===== src/rtl/imem_loader.sv =====
// -----------------------------------------------------------------------------
// imem_loader
//
// Writer-side companion to the CPU's read-only instruction memory. A byte
// stream arrives over a valid/ready handshake (UART receiver, debug port, ...).
// Every four bytes are packed little-endian into one 32-bit instruction word.
// Each finished word is written once into the instruction memory's write port.
// The first word goes to BASE_ADDR and later words follow at 4-byte steps.
// The CPU is held in reset for the whole load. done pulses when the program
// is in place.
//
// Ports
//   clk         system clock, all state changes on the rising edge
//   rst         synchronous, active-high reset
//   start       one-cycle load request, only looked at while idle
//   len_words   number of words to load, captured on an accepted start
//   byte_valid  stream byte present
//   byte_data   stream byte; lowest-addressed byte of a word comes first
//   byte_ready  loader takes a byte this cycle
//   wr_en       instruction-memory write strobe, one cycle per word
//   wr_addr     byte address of the word being written (4-aligned)
//   wr_data     assembled word, first byte in [7:0]
//   busy        load in progress
//   cpu_hold    keeps the CPU in reset while high
//   done        one-cycle pulse after the last word has been written
//   error       sticky flag: the last start request was rejected
// -----------------------------------------------------------------------------
module imem_loader #(
  parameter int                       ADDRESS_WIDTH = 32,
  parameter int                       DATA_WIDTH    = 8,
  parameter logic [ADDRESS_WIDTH-1:0] BASE_ADDR     = 32'hBFC00000,
  parameter int                       DEPTH_WORDS   = 1024
) (
  input  logic                     clk,
  input  logic                     rst,
  input  logic                     start,
  input  logic [10:0]              len_words,
  input  logic                     byte_valid,
  input  logic [DATA_WIDTH-1:0]    byte_data,
  output logic                     byte_ready,
  output logic                     wr_en,
  output logic [ADDRESS_WIDTH-1:0] wr_addr,
  output logic [ADDRESS_WIDTH-1:0] wr_data,
  output logic                     busy,
  output logic                     cpu_hold,
  output logic                     done,
  output logic                     error
);

  localparam int LEN_W = 11;

  typedef enum logic [1:0] {
    S_IDLE,
    S_COLLECT,
    S_WRITE,
    S_DONE
  } state_e;

  state_e                   state_q, state_d;
  logic [LEN_W-1:0]         len_q;
  logic [LEN_W-1:0]         word_cnt_q;
  logic [1:0]               idx_q;
  logic [ADDRESS_WIDTH-1:0] word_buf_q;
  logic [ADDRESS_WIDTH-1:0] word_buf_next;
  logic [ADDRESS_WIDTH-1:0] wr_addr_q;
  logic [ADDRESS_WIDTH-1:0] wr_data_q;
  logic                     error_q;

  logic start_ok;
  logic byte_xfer;
  logic last_word;

  // A load of zero words or of more words than the memory holds is refused.
  assign start_ok  = (len_words != '0) && (32'(len_words) <= 32'(DEPTH_WORDS));
  assign byte_xfer = byte_valid && byte_ready;
  assign last_word = (word_cnt_q == (len_q - LEN_W'(1)));

  // Insert the incoming byte at its lane of the word being assembled.
  always_comb begin
    word_buf_next = word_buf_q;
    word_buf_next[idx_q*DATA_WIDTH +: DATA_WIDTH] = byte_data;
  end

  // ---------------------------------------------------------------------------
  // FSM: state register
  // ---------------------------------------------------------------------------
  // NOTE: sequential state uses non-blocking assignments so every register
  // samples the pre-edge values, independent of block order.
  always_ff @(posedge clk) begin
    if (rst) state_q <= S_IDLE;
    else     state_q <= state_d;
  end

  // ---------------------------------------------------------------------------
  // FSM: next-state logic
  // ---------------------------------------------------------------------------
  // NOTE: the default assignment first keeps this block free of inferred
  // latches when no case branch changes state_d.
  always_comb begin
    state_d = state_q;
    unique case (state_q)
      S_IDLE:    if (start && start_ok)            state_d = S_COLLECT;
      S_COLLECT: if (byte_xfer && idx_q == 2'd3)   state_d = S_WRITE;
      S_WRITE:   state_d = last_word ? S_DONE : S_COLLECT;
      S_DONE:    state_d = S_IDLE;
      default:   state_d = S_IDLE;
    endcase
  end

  // ---------------------------------------------------------------------------
  // FSM: outputs decoded from state only. There is no combinational path from
  // start or byte_valid to any port.
  // ---------------------------------------------------------------------------
  always_comb begin
    byte_ready = 1'b0;
    wr_en      = 1'b0;
    busy       = 1'b0;
    cpu_hold   = 1'b0;
    done       = 1'b0;
    unique case (state_q)
      S_IDLE: ;
      S_COLLECT: begin
        byte_ready = 1'b1;
        busy       = 1'b1;
        cpu_hold   = 1'b1;
      end
      S_WRITE: begin
        wr_en    = 1'b1;
        busy     = 1'b1;
        cpu_hold = 1'b1;
      end
      S_DONE: begin
        done     = 1'b1;
        busy     = 1'b1;
        cpu_hold = 1'b1;
      end
      default: ;
    endcase
  end

  // ---------------------------------------------------------------------------
  // Datapath: length, counters, word assembly, write port and error flag
  // ---------------------------------------------------------------------------
  // NOTE: the assembly buffer is a register, not a memory array, so it is
  // cleared on reset. A word cut off by rst cannot leak into a later write.
  always_ff @(posedge clk) begin
    if (rst) begin
      len_q      <= '0;
      word_cnt_q <= '0;
      idx_q      <= '0;
      word_buf_q <= '0;
      wr_addr_q  <= BASE_ADDR;
      wr_data_q  <= '0;
      error_q    <= 1'b0;
    end else begin
      unique case (state_q)
        S_IDLE: begin
          if (start) begin
            if (start_ok) begin
              len_q      <= len_words;
              word_cnt_q <= '0;
              idx_q      <= '0;
              error_q    <= 1'b0;
            end else begin
              error_q    <= 1'b1;
            end
          end
        end
        S_COLLECT: begin
          if (byte_xfer) begin
            word_buf_q <= word_buf_next;
            idx_q      <= idx_q + 2'd1;  // wraps to 0 after the 4th byte
            // The write port is loaded on the same edge that takes the last
            // byte, so wr_en/wr_addr/wr_data all line up in the WRITE cycle.
            if (idx_q == 2'd3) begin
              wr_data_q <= word_buf_next;
              wr_addr_q <= BASE_ADDR + (ADDRESS_WIDTH'(word_cnt_q) << 2);
            end
          end
        end
        S_WRITE: begin
          if (!last_word) word_cnt_q <= word_cnt_q + LEN_W'(1);
        end
        default: ;
      endcase
    end
  end

  // wr_addr/wr_data hold their last value outside WRITE; qualify with wr_en.
  assign wr_addr = wr_addr_q;
  assign wr_data = wr_data_q;
  assign error   = error_q;

endmodule


===== config.mk =====
export PLATFORM = ihp-sg13g2
export DESIGN_NAME = imem_loader
export DESIGN_NICKNAME = d
export VERILOG_FILES = /design/src/rtl/imem_loader.sv
export SDC_FILE = /design/constraint.sdc
export NUM_CORES = 1
export LEC_CHECK = 0
export ABC_AREA = 1
export BUFFER_PORTS_ARGS = -buffer_cell sg13g2_buf_1
export CORE_MARGIN = 20
export CORE_UTILIZATION = 45
export DETAILED_ROUTE_END_ITERATION = 6
export PLACE_DENSITY = 0.82
export SYNTH_ARGS = -nofsm -noshare
export SYNTH_HDL_FRONTEND = slang
export SYNTH_SLANG_ARGS = --single-unit

===== constraint.sdc =====
create_clock -name clk -period 1.2 [get_ports clk]
set_input_delay 0.12 -clock clk [delete_from_list [all_inputs] [get_ports clk]]
set_output_delay 0.12 -clock clk [all_outputs]
set_load 0.01 [all_outputs]

==> impl_metrics.tcl, run 1 <==
set metrics [dict create \
    cts_tree "done" \
    clk_pin_slew_ns 0.03 \
    rows 36 \
    start_util 0.462 \
    wirelength_um 17900 \
    synth_warnings 1 \
    synth_simple_gate_area_share 0.192 \
    drtIter0Drc 239 \
    ir_drop_v 0.00727 \
    synth_flop_cell "dfrbpq_1" \
    grt_use_metal3 0.112 \
    pwr-share-seq 0.531 \
    cts_max_level 4 \
    multi_input_area_mm2 0.00347 \
    grtUsagemetal2 0.207 \
    final_common_cell "buf_1" \
    stdcell_area_mm2 0.0117 \
    swShare 0.190 \
    fin_crit_ns 1.40 \
    ys_types 27 \
    top_usage_layer "Metal2" \
    gp_congestion 0.517 \
    cp_max_fo 6 \
    finalMaxSlewViolations 0 \
    slew_headroom 0.929 \
    drt_pass1_iterations 4 \
    reg2reg_slack_ns -0.20 \
    syn-cell-area_mm2 0.00876 \
    final_cell_mix "171 x buf_1, 103 x tiehi, 100 x a21oi_1" \
    clockBufferDepth 2 \
    diodes 0 \
    nets 891 \
    grt_pass1_wl_um 28200 \
    powerDensity_mw_per_mm2 735 \
    synthMuxAreaShare 0 \
    maxCapViolations 0 \
    synthCells 601 \
    synth.avg_cell_area_um2 14.6 \
    ys_seq_elements 94 \
    start_kind "register" \
    power.switching_w 0.00163 \
    drc 0 \
    timing.hold.worst.class "in2reg" \
    final_antenna_net_count 0 \
    grt_pass1_vias 4515 \
    wl_per_cell_um 20.3 \
    synth_compound_area_frac 0.177 \
    metal4_usage 0.00114 \
    dp.cells 844 \
    die_area_mm2 0.0322 \
    grt_overflow 0 \
    fin_crit_sh 1.17 \
    stdcell_count 881 \
    tightestPinTransition_ns 0.179 \
    num_io_pins 93 \
    finalHoldViolations 0 \
    via_per_inst 5.09 \
    grt_max_degree 17 \
    fin_skew_ns 0.00672 \
    placed_area_mm2 0.0106 \
    taps 0 \
    cp.required_ns 1.38 \
    chipWidth_um 179 \
    grt_setup_unrepaired "true" \
    cts_buffers 17 \
    endpoint_kind "register" \
    grt.total_usage 0.0773 \
    syn_to_final_growth_pct 33.3 \
    clkPwrFrac 0.361 \
    leakage_nw 516 \
    setup_ws_ns -0.202 \
    vias 4484 \
    cts_root_buf "buf_8" \
    pwr-share-comb 0.108 \
    synth_comb_area_leader "simple AND/OR/NAND/NOR gates" \
    violations "fanout limit, setup timing" \
    drive_above_1_share 0.102 \
    io_buffers 71 \
    ys_seq_area_frac 0.526 \
    post-route-util 0.616 \
    setup_viol 12 \
    crit_arrival_ns 1.58 \
    die_h_um 179 \
    clock_latency_ns 0.30 \
    final-seq-area_mm2 0.00461 \
    fmax_ghz 0.713 \
    core-area_mm2 0.0189 \
    synth_xor_area_frac 0.0166 \
    nFillCells 1026 \
    drv_fanout 1 \
    path_class "reg2reg" \
    internal_power_w 0.00695 \
    dp_hpwl_um 14000 \
    antenna_found_initial 0 \
    cts_sinks 94 \
    status "complete, but fails checks" \
]
## cells in the mapped netlist (3+ instances only)
cell type / number / area share
o21ai_1: 67 / 0.069
buf_1: 51 / 0.042
dfrbpq_1: 94 / 0.53
nand4_1: 3 / 0.0037
nor2_2: 4 / 0.0050
buf_2: 3 / 0.0031
buf_4: 3 / 0.0050
a21oi_1: 104 / 0.11
xnor2_1: 8 / 0.013
nor2_1: 94 / 0.078
nand2_1: 70 / 0.058
inv_1: 51 / 0.032
nand3_1: 25 / 0.026
nand2_2: 4 / 0.0050
## flip-flops by register name, indices dropped and copies added (netlist names)
| register | cells |
|---|---|
| len_q | 11 |
| word_buf_q | 24 |
| state_q | 2 |
| wr_addr | 11 |
| idx_q | 2 |
| error | 1 |
| wr_data | 32 |
| word_cnt_q | 11 |
## worst max-delay path, stage by stage, from the launching register on
cell and delay (ns):
dfrbpq_2 0.19, nor2_2 0.08, nand4_1 0.10, buf_2 0.11
nor3_2 0.11, nand3_1 0.15, nand3_1 0.07, nand2_1 0.06
nor2_2 0.06, nand2_2 0.09, buf_1 0.09, nand3_1 0.03
nand2_1 0.07, nor2_2 0.06
## per-stage QoR
step                      worst slack (ns)  total power [W]  hold slack, ns  setup TNS [ns]
after floorplan                    -0.0910          0.00517           0.256          -0.865
after global placement              -0.167          0.00542           0.276           -1.85
final                               -0.202          0.00858          0.0373           -2.20
after global routing                -0.354          0.00888          0.0233           -4.34
after detailed placement            -0.255          0.00545           0.279           -2.93
after CTS                           -0.209          0.00859          0.0184           -2.35
## routing by layer
metal | vias up | routed length, um | part of all wire
Metal2 | 1948 | 10200 | 0.57
Metal3 | 76 | 7240 | 0.40
Metal5 | - | 0 | 0
Metal1 | 2460 | - | -
Metal4 | 0 | 447 | 0.025
## cell families after synthesis
family | after synthesis
compound gates | 171
xor+xnor | 10
buf+inv | 111
flops | 94
other cells | 2
simple gates | 213
## power by group through the flow
| stage | Sequential [W] | Combinational (W) | Clock (W) |
|---|---|---|---|
| floorplan | 0.00457 | 0.000597 | 0 |
| global placement | 0.00458 | 0.000841 | 0 |
| detailed placement | 0.00459 | 0.000861 | 0 |
| CTS | 0.00455 | 0.000889 | 0.00315 |
| global route | 0.00456 | 0.00104 | 0.00328 |
| finish | 0.00455 | 0.000926 | 0.00310 |
## timing repair
item | in CTS | in global routing
setup buffers | 3 | 2
pin swaps | 2 | 8
hold buffers | 0 | 0
endpoints found under the hold margin | 0 | 0
setup endpoints to repair | 17 | 77
resized for setup | 6 | 27
## path summary, 6_finish.rpt
| kind | startpoint | to | depth (start not counted) |
|---|---|---|---|
| worst max-delay path | len_q[1]$_SDFFE_PP0P_ | word_cnt_q[1]$_SDFFE_PP0P_ | 13 |
| worst min-delay path | byte_data[3] | wr_data[27]$_SDFFE_PP0P_ | 3 |
| worst max register to register | len_q[1]$_SDFFE_PP0P_ | word_cnt_q[1]$_SDFFE_PP0P_ | 13 |
| worst min register to register | wr_data[30]$_SDFFE_PP0P_ | wr_data[30]$_SDFFE_PP0P_ | 2 |
## final cells by class
cell class	count	area share
clock buffer	30	0.0723
clock inverter	2	0.000933
inverter	53	0.0255
multi-input combinational	394	0.297
sequential	94	0.395
tie	115	0.0715
timing repair buffer	193	0.137
(Power assumes the default switching activity.)
==> inputs of run 2 (changes only) <==
--- a/config.mk
+++ b/config.mk
@@ -7,6 +7,7 @@
 export LEC_CHECK = 0
 export ABC_AREA = 1
 export BUFFER_PORTS_ARGS = -buffer_cell sg13g2_buf_1
+export CAP_MARGIN = 0
 export CORE_MARGIN = 20
 export CORE_UTILIZATION = 45
 export DETAILED_ROUTE_END_ITERATION = 6
==> constraint.sdc (replaced) <==
create_clock -name clk -period 1.2 [get_ports clk]
set_input_delay 0.18 -clock clk [delete_from_list [all_inputs] [get_ports clk]]
set_output_delay 0.18 -clock clk [all_outputs]
set_load 0.01 [all_outputs]
==> impl_metrics.tcl, run 2 (same netlist as run 1, synthesis figures left out) <==
set metrics [dict create \
    status "complete, but fails checks" \
    violations "fanout limit, setup timing" \
    drive_above_1_share 0.114 \
    powerDensity_mw_per_mm2 743 \
    cts_max_level 4 \
    fin_hold_ws_ns 0.0918 \
    vias 4535 \
    post-route-util 0.613 \
    diodes 0 \
    clock_latency_ns 0.30 \
    chipWidth_um 179 \
    drtIter0Drc 182 \
    fin_skew_ns 0.0135 \
    drt_pass1_iterations 4 \
    die_h_um 179 \
    grt_max_degree 17 \
    fin_crit_ns 1.49 \
    cts_sinks 94 \
    taps 0 \
    setup_ws_ns -0.293 \
    antenna_found_initial 0 \
    min_path_cells 3 \
    grt_pass1_wl_um 28400 \
    wl_per_cell_um 20.9 \
    timing.hold.worst.class "in2reg" \
    start_util 0.462 \
    nFillCells 1001 \
    nets 890 \
    endpoint_kind "register" \
    metal4_usage 0.00270 \
    drc 0 \
    tightestPinTransition_ns 0.233 \
    path_class "reg2reg" \
    maxCapViolations 0 \
    grt_overflow 0 \
    final_common_cell "buf_1" \
    final_cell_mix "173 x buf_1, 103 x tiehi, 101 x a21oi_1" \
    die_area_mm2 0.0322 \
    cts_root_buf "buf_8" \
    leakage_nw 520 \
    grt_use_metal3 0.113 \
    reg2reg_slack_ns -0.29 \
    grt.total_usage 0.0780 \
    largest_register_ffs 32 \
    finalHoldViolations 0 \
    dp_hpwl_um 14200 \
    cts_buffers 17 \
    grt_pass1_vias 4468 \
    cts_tree "done" \
    reg2reg_to "word_cnt_q[0]$_SDFFE_PP0P_" \
    r2r-start "len_q[0]$_SDFFE_PP0P_" \
    final_antenna_net_count 0 \
    grtUsagemetal2 0.207 \
    reg2regPathDepth 16 \
    num_io_pins 93 \
    gp_congestion 0.514 \
    cp.required_ns 1.38 \
    fin_crit_sh 1.24 \
    multi_input_area_mm2 0.00351 \
    wirelength_um 18400 \
    setup_tns_ns -3.16 \
    final-seq-area_mm2 0.00461 \
    power_w 0.00863 \
    rows 36 \
    grt_setup_unrepaired "true" \
    fmax_ghz 0.670 \
    core-area_mm2 0.0189 \
    drv_fanout 1 \
    setup_viol 12 \
    crit_arrival_ns 1.67 \
    slew_headroom 0.907 \
    cp-startpoint "len_q[0]$_SDFFE_PP0P_" \
    cp_max_fo 6 \
    io_buffers 71 \
    via_per_inst 5.15 \
    clockBufferDepth 2 \
    start_kind "register" \
    finalMaxSlewViolations 0 \
    syn_to_final_growth_pct 32.6 \
    clk_pin_slew_ns 0.03 \
    top_usage_layer "Metal2" \
    whs_endpoint "wr_data[28]$_SDFFE_PP0P_" \
    pre_cts_slack_ns -0.285 \
    ir_drop_v 0.00688 \
    hp-start "byte_data[4]" \
]
run 2: power by group:
part,internal (W),switching [W]
logic,0.000348,0.000609
clock network,0.00212,0.000995
registers,0.00447,0.0000807
run 2: worst max-delay path by stage:
stage | to | slack [ns] | cells after the start
floorplan | word_cnt_q[3]$_SDFFE_PP0P_ | -0.09 | 12
global placement | word_cnt_q[2]$_SDFFE_PP0P_ | -0.17 | 12
detailed placement | word_cnt_q[0]$_SDFFE_PP0P_ | -0.28 | 12
CTS | word_cnt_q[2]$_SDFFE_PP0P_ | -0.28 | 13
global route | word_cnt_q[4]$_SDFFE_PP0P_ | -0.42 | 16
finish | word_cnt_q[0]$_SDFFE_PP0P_ | -0.29 | 16
run 2: timing repair:
action,in CTS,in global routing
pin swaps,7,14
hold buffers,0,0
endpoints found under the setup margin,18,68
setup buffers,4,2
gates resized for setup,12,36
run 2: layout make-up:
type / instances / share of cell area
flip-flops and latches: 94 / 0.397
inverters: 53 / 0.0256
multi-input cells: 394 / 0.302
clock inverters: 2 / 0.000937
tie cells: 115 / 0.0719
clock buffers: 30 / 0.0727
repair buffers: 192 / 0.130
run 2: stage by stage:
stage / cells / area (um^2)
after floorplan: 714 / 9600
after global placement: 843 / 10600
after detailed placement: 843 / 10600
after CTS: 879 / 11500
after global routing: 880 / 11600
final: 880 / 11600
run 2: per-layer routing:
metal / share of wire / wire, um
Metal2: 0.56 / 10400
Metal3: 0.40 / 7410
Metal4: 0.033 / 609
Metal5: 0 / 0
run 2: critical path, cell delays in order (launching register included):
cell,delay (ns)
dfrbpq_2,0.19
nor2_2,0.08
buf_1,0.11
nand2_2,0.06
nand2_1,0.05
nand2_2,0.06
xnor2_1,0.12
nor2_2,0.07
nand2_2,0.05
nor2_2,0.05
nand2_1,0.05
nor2b_1,0.08
nand2_2,0.11
buf_2,0.12
nand3_1,0.05
nand2_1,0.06
nor2_2,0.06
==> inputs of run 3 (changes only) <==
--- a/config.mk
+++ b/config.mk
@@ -11,7 +11,9 @@
 export CORE_MARGIN = 20
 export CORE_UTILIZATION = 45
 export DETAILED_ROUTE_END_ITERATION = 6
+export HOLD_SLACK_MARGIN = 0.12
 export PLACE_DENSITY = 0.82
+export RECOVER_POWER = 100
 export SYNTH_ARGS = -nofsm -noshare
 export SYNTH_HDL_FRONTEND = slang
 export SYNTH_SLANG_ARGS = --single-unit
==> impl_metrics.tcl, run 3 (same netlist as run 1, synthesis figures left out) <==
set metrics [dict create \
    multi_input_area_mm2 0.00349 \
    die_area_mm2 0.0322 \
    diodes 0 \
    grtUsagemetal2 0.214 \
    clock_latency_ns 0.30 \
    start_util 0.462 \
    grt_overflow 0 \
    worstPathCellList "nor2_2, nand4_1, nor3_2, buf_2, nand2_2, nand2_2, nand3_1, nand2_2, nor2_2, nand2_2, buf_2, buf_8, nand3_1, a21oi_2" \
    cp_max_fo 6 \
    slew_headroom 0.908 \
    ir_drop_v 0.00594 \
    setup_ws_ns -0.300 \
    crit_arrival_ns 1.67 \
    clockBufferDepth 2 \
    drv_fanout 1 \
    maxCapViolations 0 \
    drt_pass1_iterations 4 \
    drc 0 \
    fin_skew_ns 0.00572 \
    timing.hold.worst.class "in2reg" \
    grt_pass1_vias 4505 \
    setup_tns_ns -3.80 \
    cp-startpoint "len_q[0]$_SDFFE_PP0P_" \
    cts_root_buf "buf_8" \
    finalMaxSlewViolations 0 \
    grt_pass1_wl_um 28900 \
    cts_buffers 17 \
    status "complete, but fails checks" \
    chipWidth_um 179 \
    tightestPinTransition_ns 0.231 \
    vias 4630 \
    cts_max_level 4 \
    final-seq-area_mm2 0.00461 \
    nets 897 \
    rows 36 \
    path_delay_family "simple AND/OR/NAND/NOR gates" \
    crit_buf_inv 3 \
    critPathMaxStageDelay_ns 0.20 \
    cts_tree "done" \
    core-area_mm2 0.0189 \
    wl_per_cell_um 21.2 \
    setup_viol 33 \
    slowest_stage "nand4_1" \
    clk_pin_slew_ns 0.03 \
    cp_common_cell "nand2_2" \
    fin_crit_ns 1.50 \
    gp_congestion 0.514 \
    taps 0 \
    nFillCells 989 \
    start_kind "register" \
    fin_crit_sh 1.25 \
    grt_max_degree 17 \
    placed_area_mm2 0.0106 \
    dp_hpwl_um 14200 \
    final_cell_mix "177 x buf_1, 103 x tiehi, 102 x a21oi_1" \
    drtIter0Drc 234 \
    endpoint_kind "register" \
    die_h_um 179 \
    grt_use_metal3 0.114 \
    syn_to_final_growth_pct 33.7 \
    final_antenna_net_count 0 \
    grt.total_usage 0.0795 \
    leakage_nw 517 \
    top_usage_layer "Metal2" \
    metal4_usage 0.00270 \
    cts_sinks 94 \
    largest_register_ffs 32 \
    final_common_cell "buf_1" \
    r2r-start "len_q[0]$_SDFFE_PP0P_" \
    wirelength_um 18800 \
    via_per_inst 5.22 \
    stdcell_area_mm2 0.0117 \
    power_w 0.00863 \
    grt_setup_unrepaired "true" \
    num_io_pins 93 \
    finalHoldViolations 0 \
    fmax_ghz 0.667 \
    antenna_found_initial 0 \
    path_class "reg2reg" \
    powerDensity_mw_per_mm2 737 \
    violations "fanout limit, setup timing" \
    drive_above_1_share 0.103 \
    io_buffers 71 \
    cp.required_ns 1.37 \
    hp-start "byte_data[5]" \
]
==> run 3: layout make-up <==
type / count / area share
clock buffer: 30 / 0.0720
clock inverter: 2 / 0.000930
inverter: 53 / 0.0253
multi-input combinational: 394 / 0.298
sequential: 94 / 0.394
tie: 115 / 0.0713
timing repair buffer: 199 / 0.139
==> run 3: routing by layer <==
metal | vias to the layer above | part of all wire | wire length, um
Metal1 | 2463 | - | -
Metal3 | 117 | 0.40 | 7440
Metal5 | - | 0.0010 | 19
Metal2 | 2046 | 0.56 | 10600
Metal4 | 4 | 0.041 | 766
==> run 3: where the power goes <==
group	switching, W	internal (W)
sequential	0.0000822	0.00447
combinational	0.000608	0.000353
clock	0.000990	0.00212
total	0.00168	0.00695
==> run 3: path summary, 6_finish.rpt <==
check | end | slack (ns) | cells after the start
min | wr_data[29]$_SDFFE_PP0P_ | 0.14 | 3
max reg2reg | word_cnt_q[10]$_SDFFE_PP0P_ | -0.30 | 14
max | word_cnt_q[10]$_SDFFE_PP0P_ | -0.30 | 14
min reg2reg | wr_data[26]$_SDFFE_PP0P_ | 0.29 | 2
==> run 3: timing repair <==
item	4_1_cts	5_1_grt
setup buffers	4	2
hold buffers	6	0
setup endpoints to repair	18	72
endpoints found under the hold margin	6	0
resized for setup	12	39
pin swaps	7	10
cloned	0	0
==> run 3: worst register-to-register path, delay by kind of cell (launching register included) <==
kind                   cells  stage delay (ns)
AND/OR/NAND/NOR           10             0.84
AO/OA/AOI/OAI              1             0.08
flip-flops                 1             0.19
buffers and inverters      3             0.28
==> run 3: metrics by stage <==
step                hold WS, ns  setup slack, ns   util  std cells
floorplan                 0.280          -0.0910      -        714
global placement          0.275           -0.168  0.557        843
detailed placement        0.278           -0.285  0.557        843
CTS                       0.132           -0.275  0.611        885
global route              0.139           -0.406  0.618        887
finish                    0.139           -0.300  0.618        887
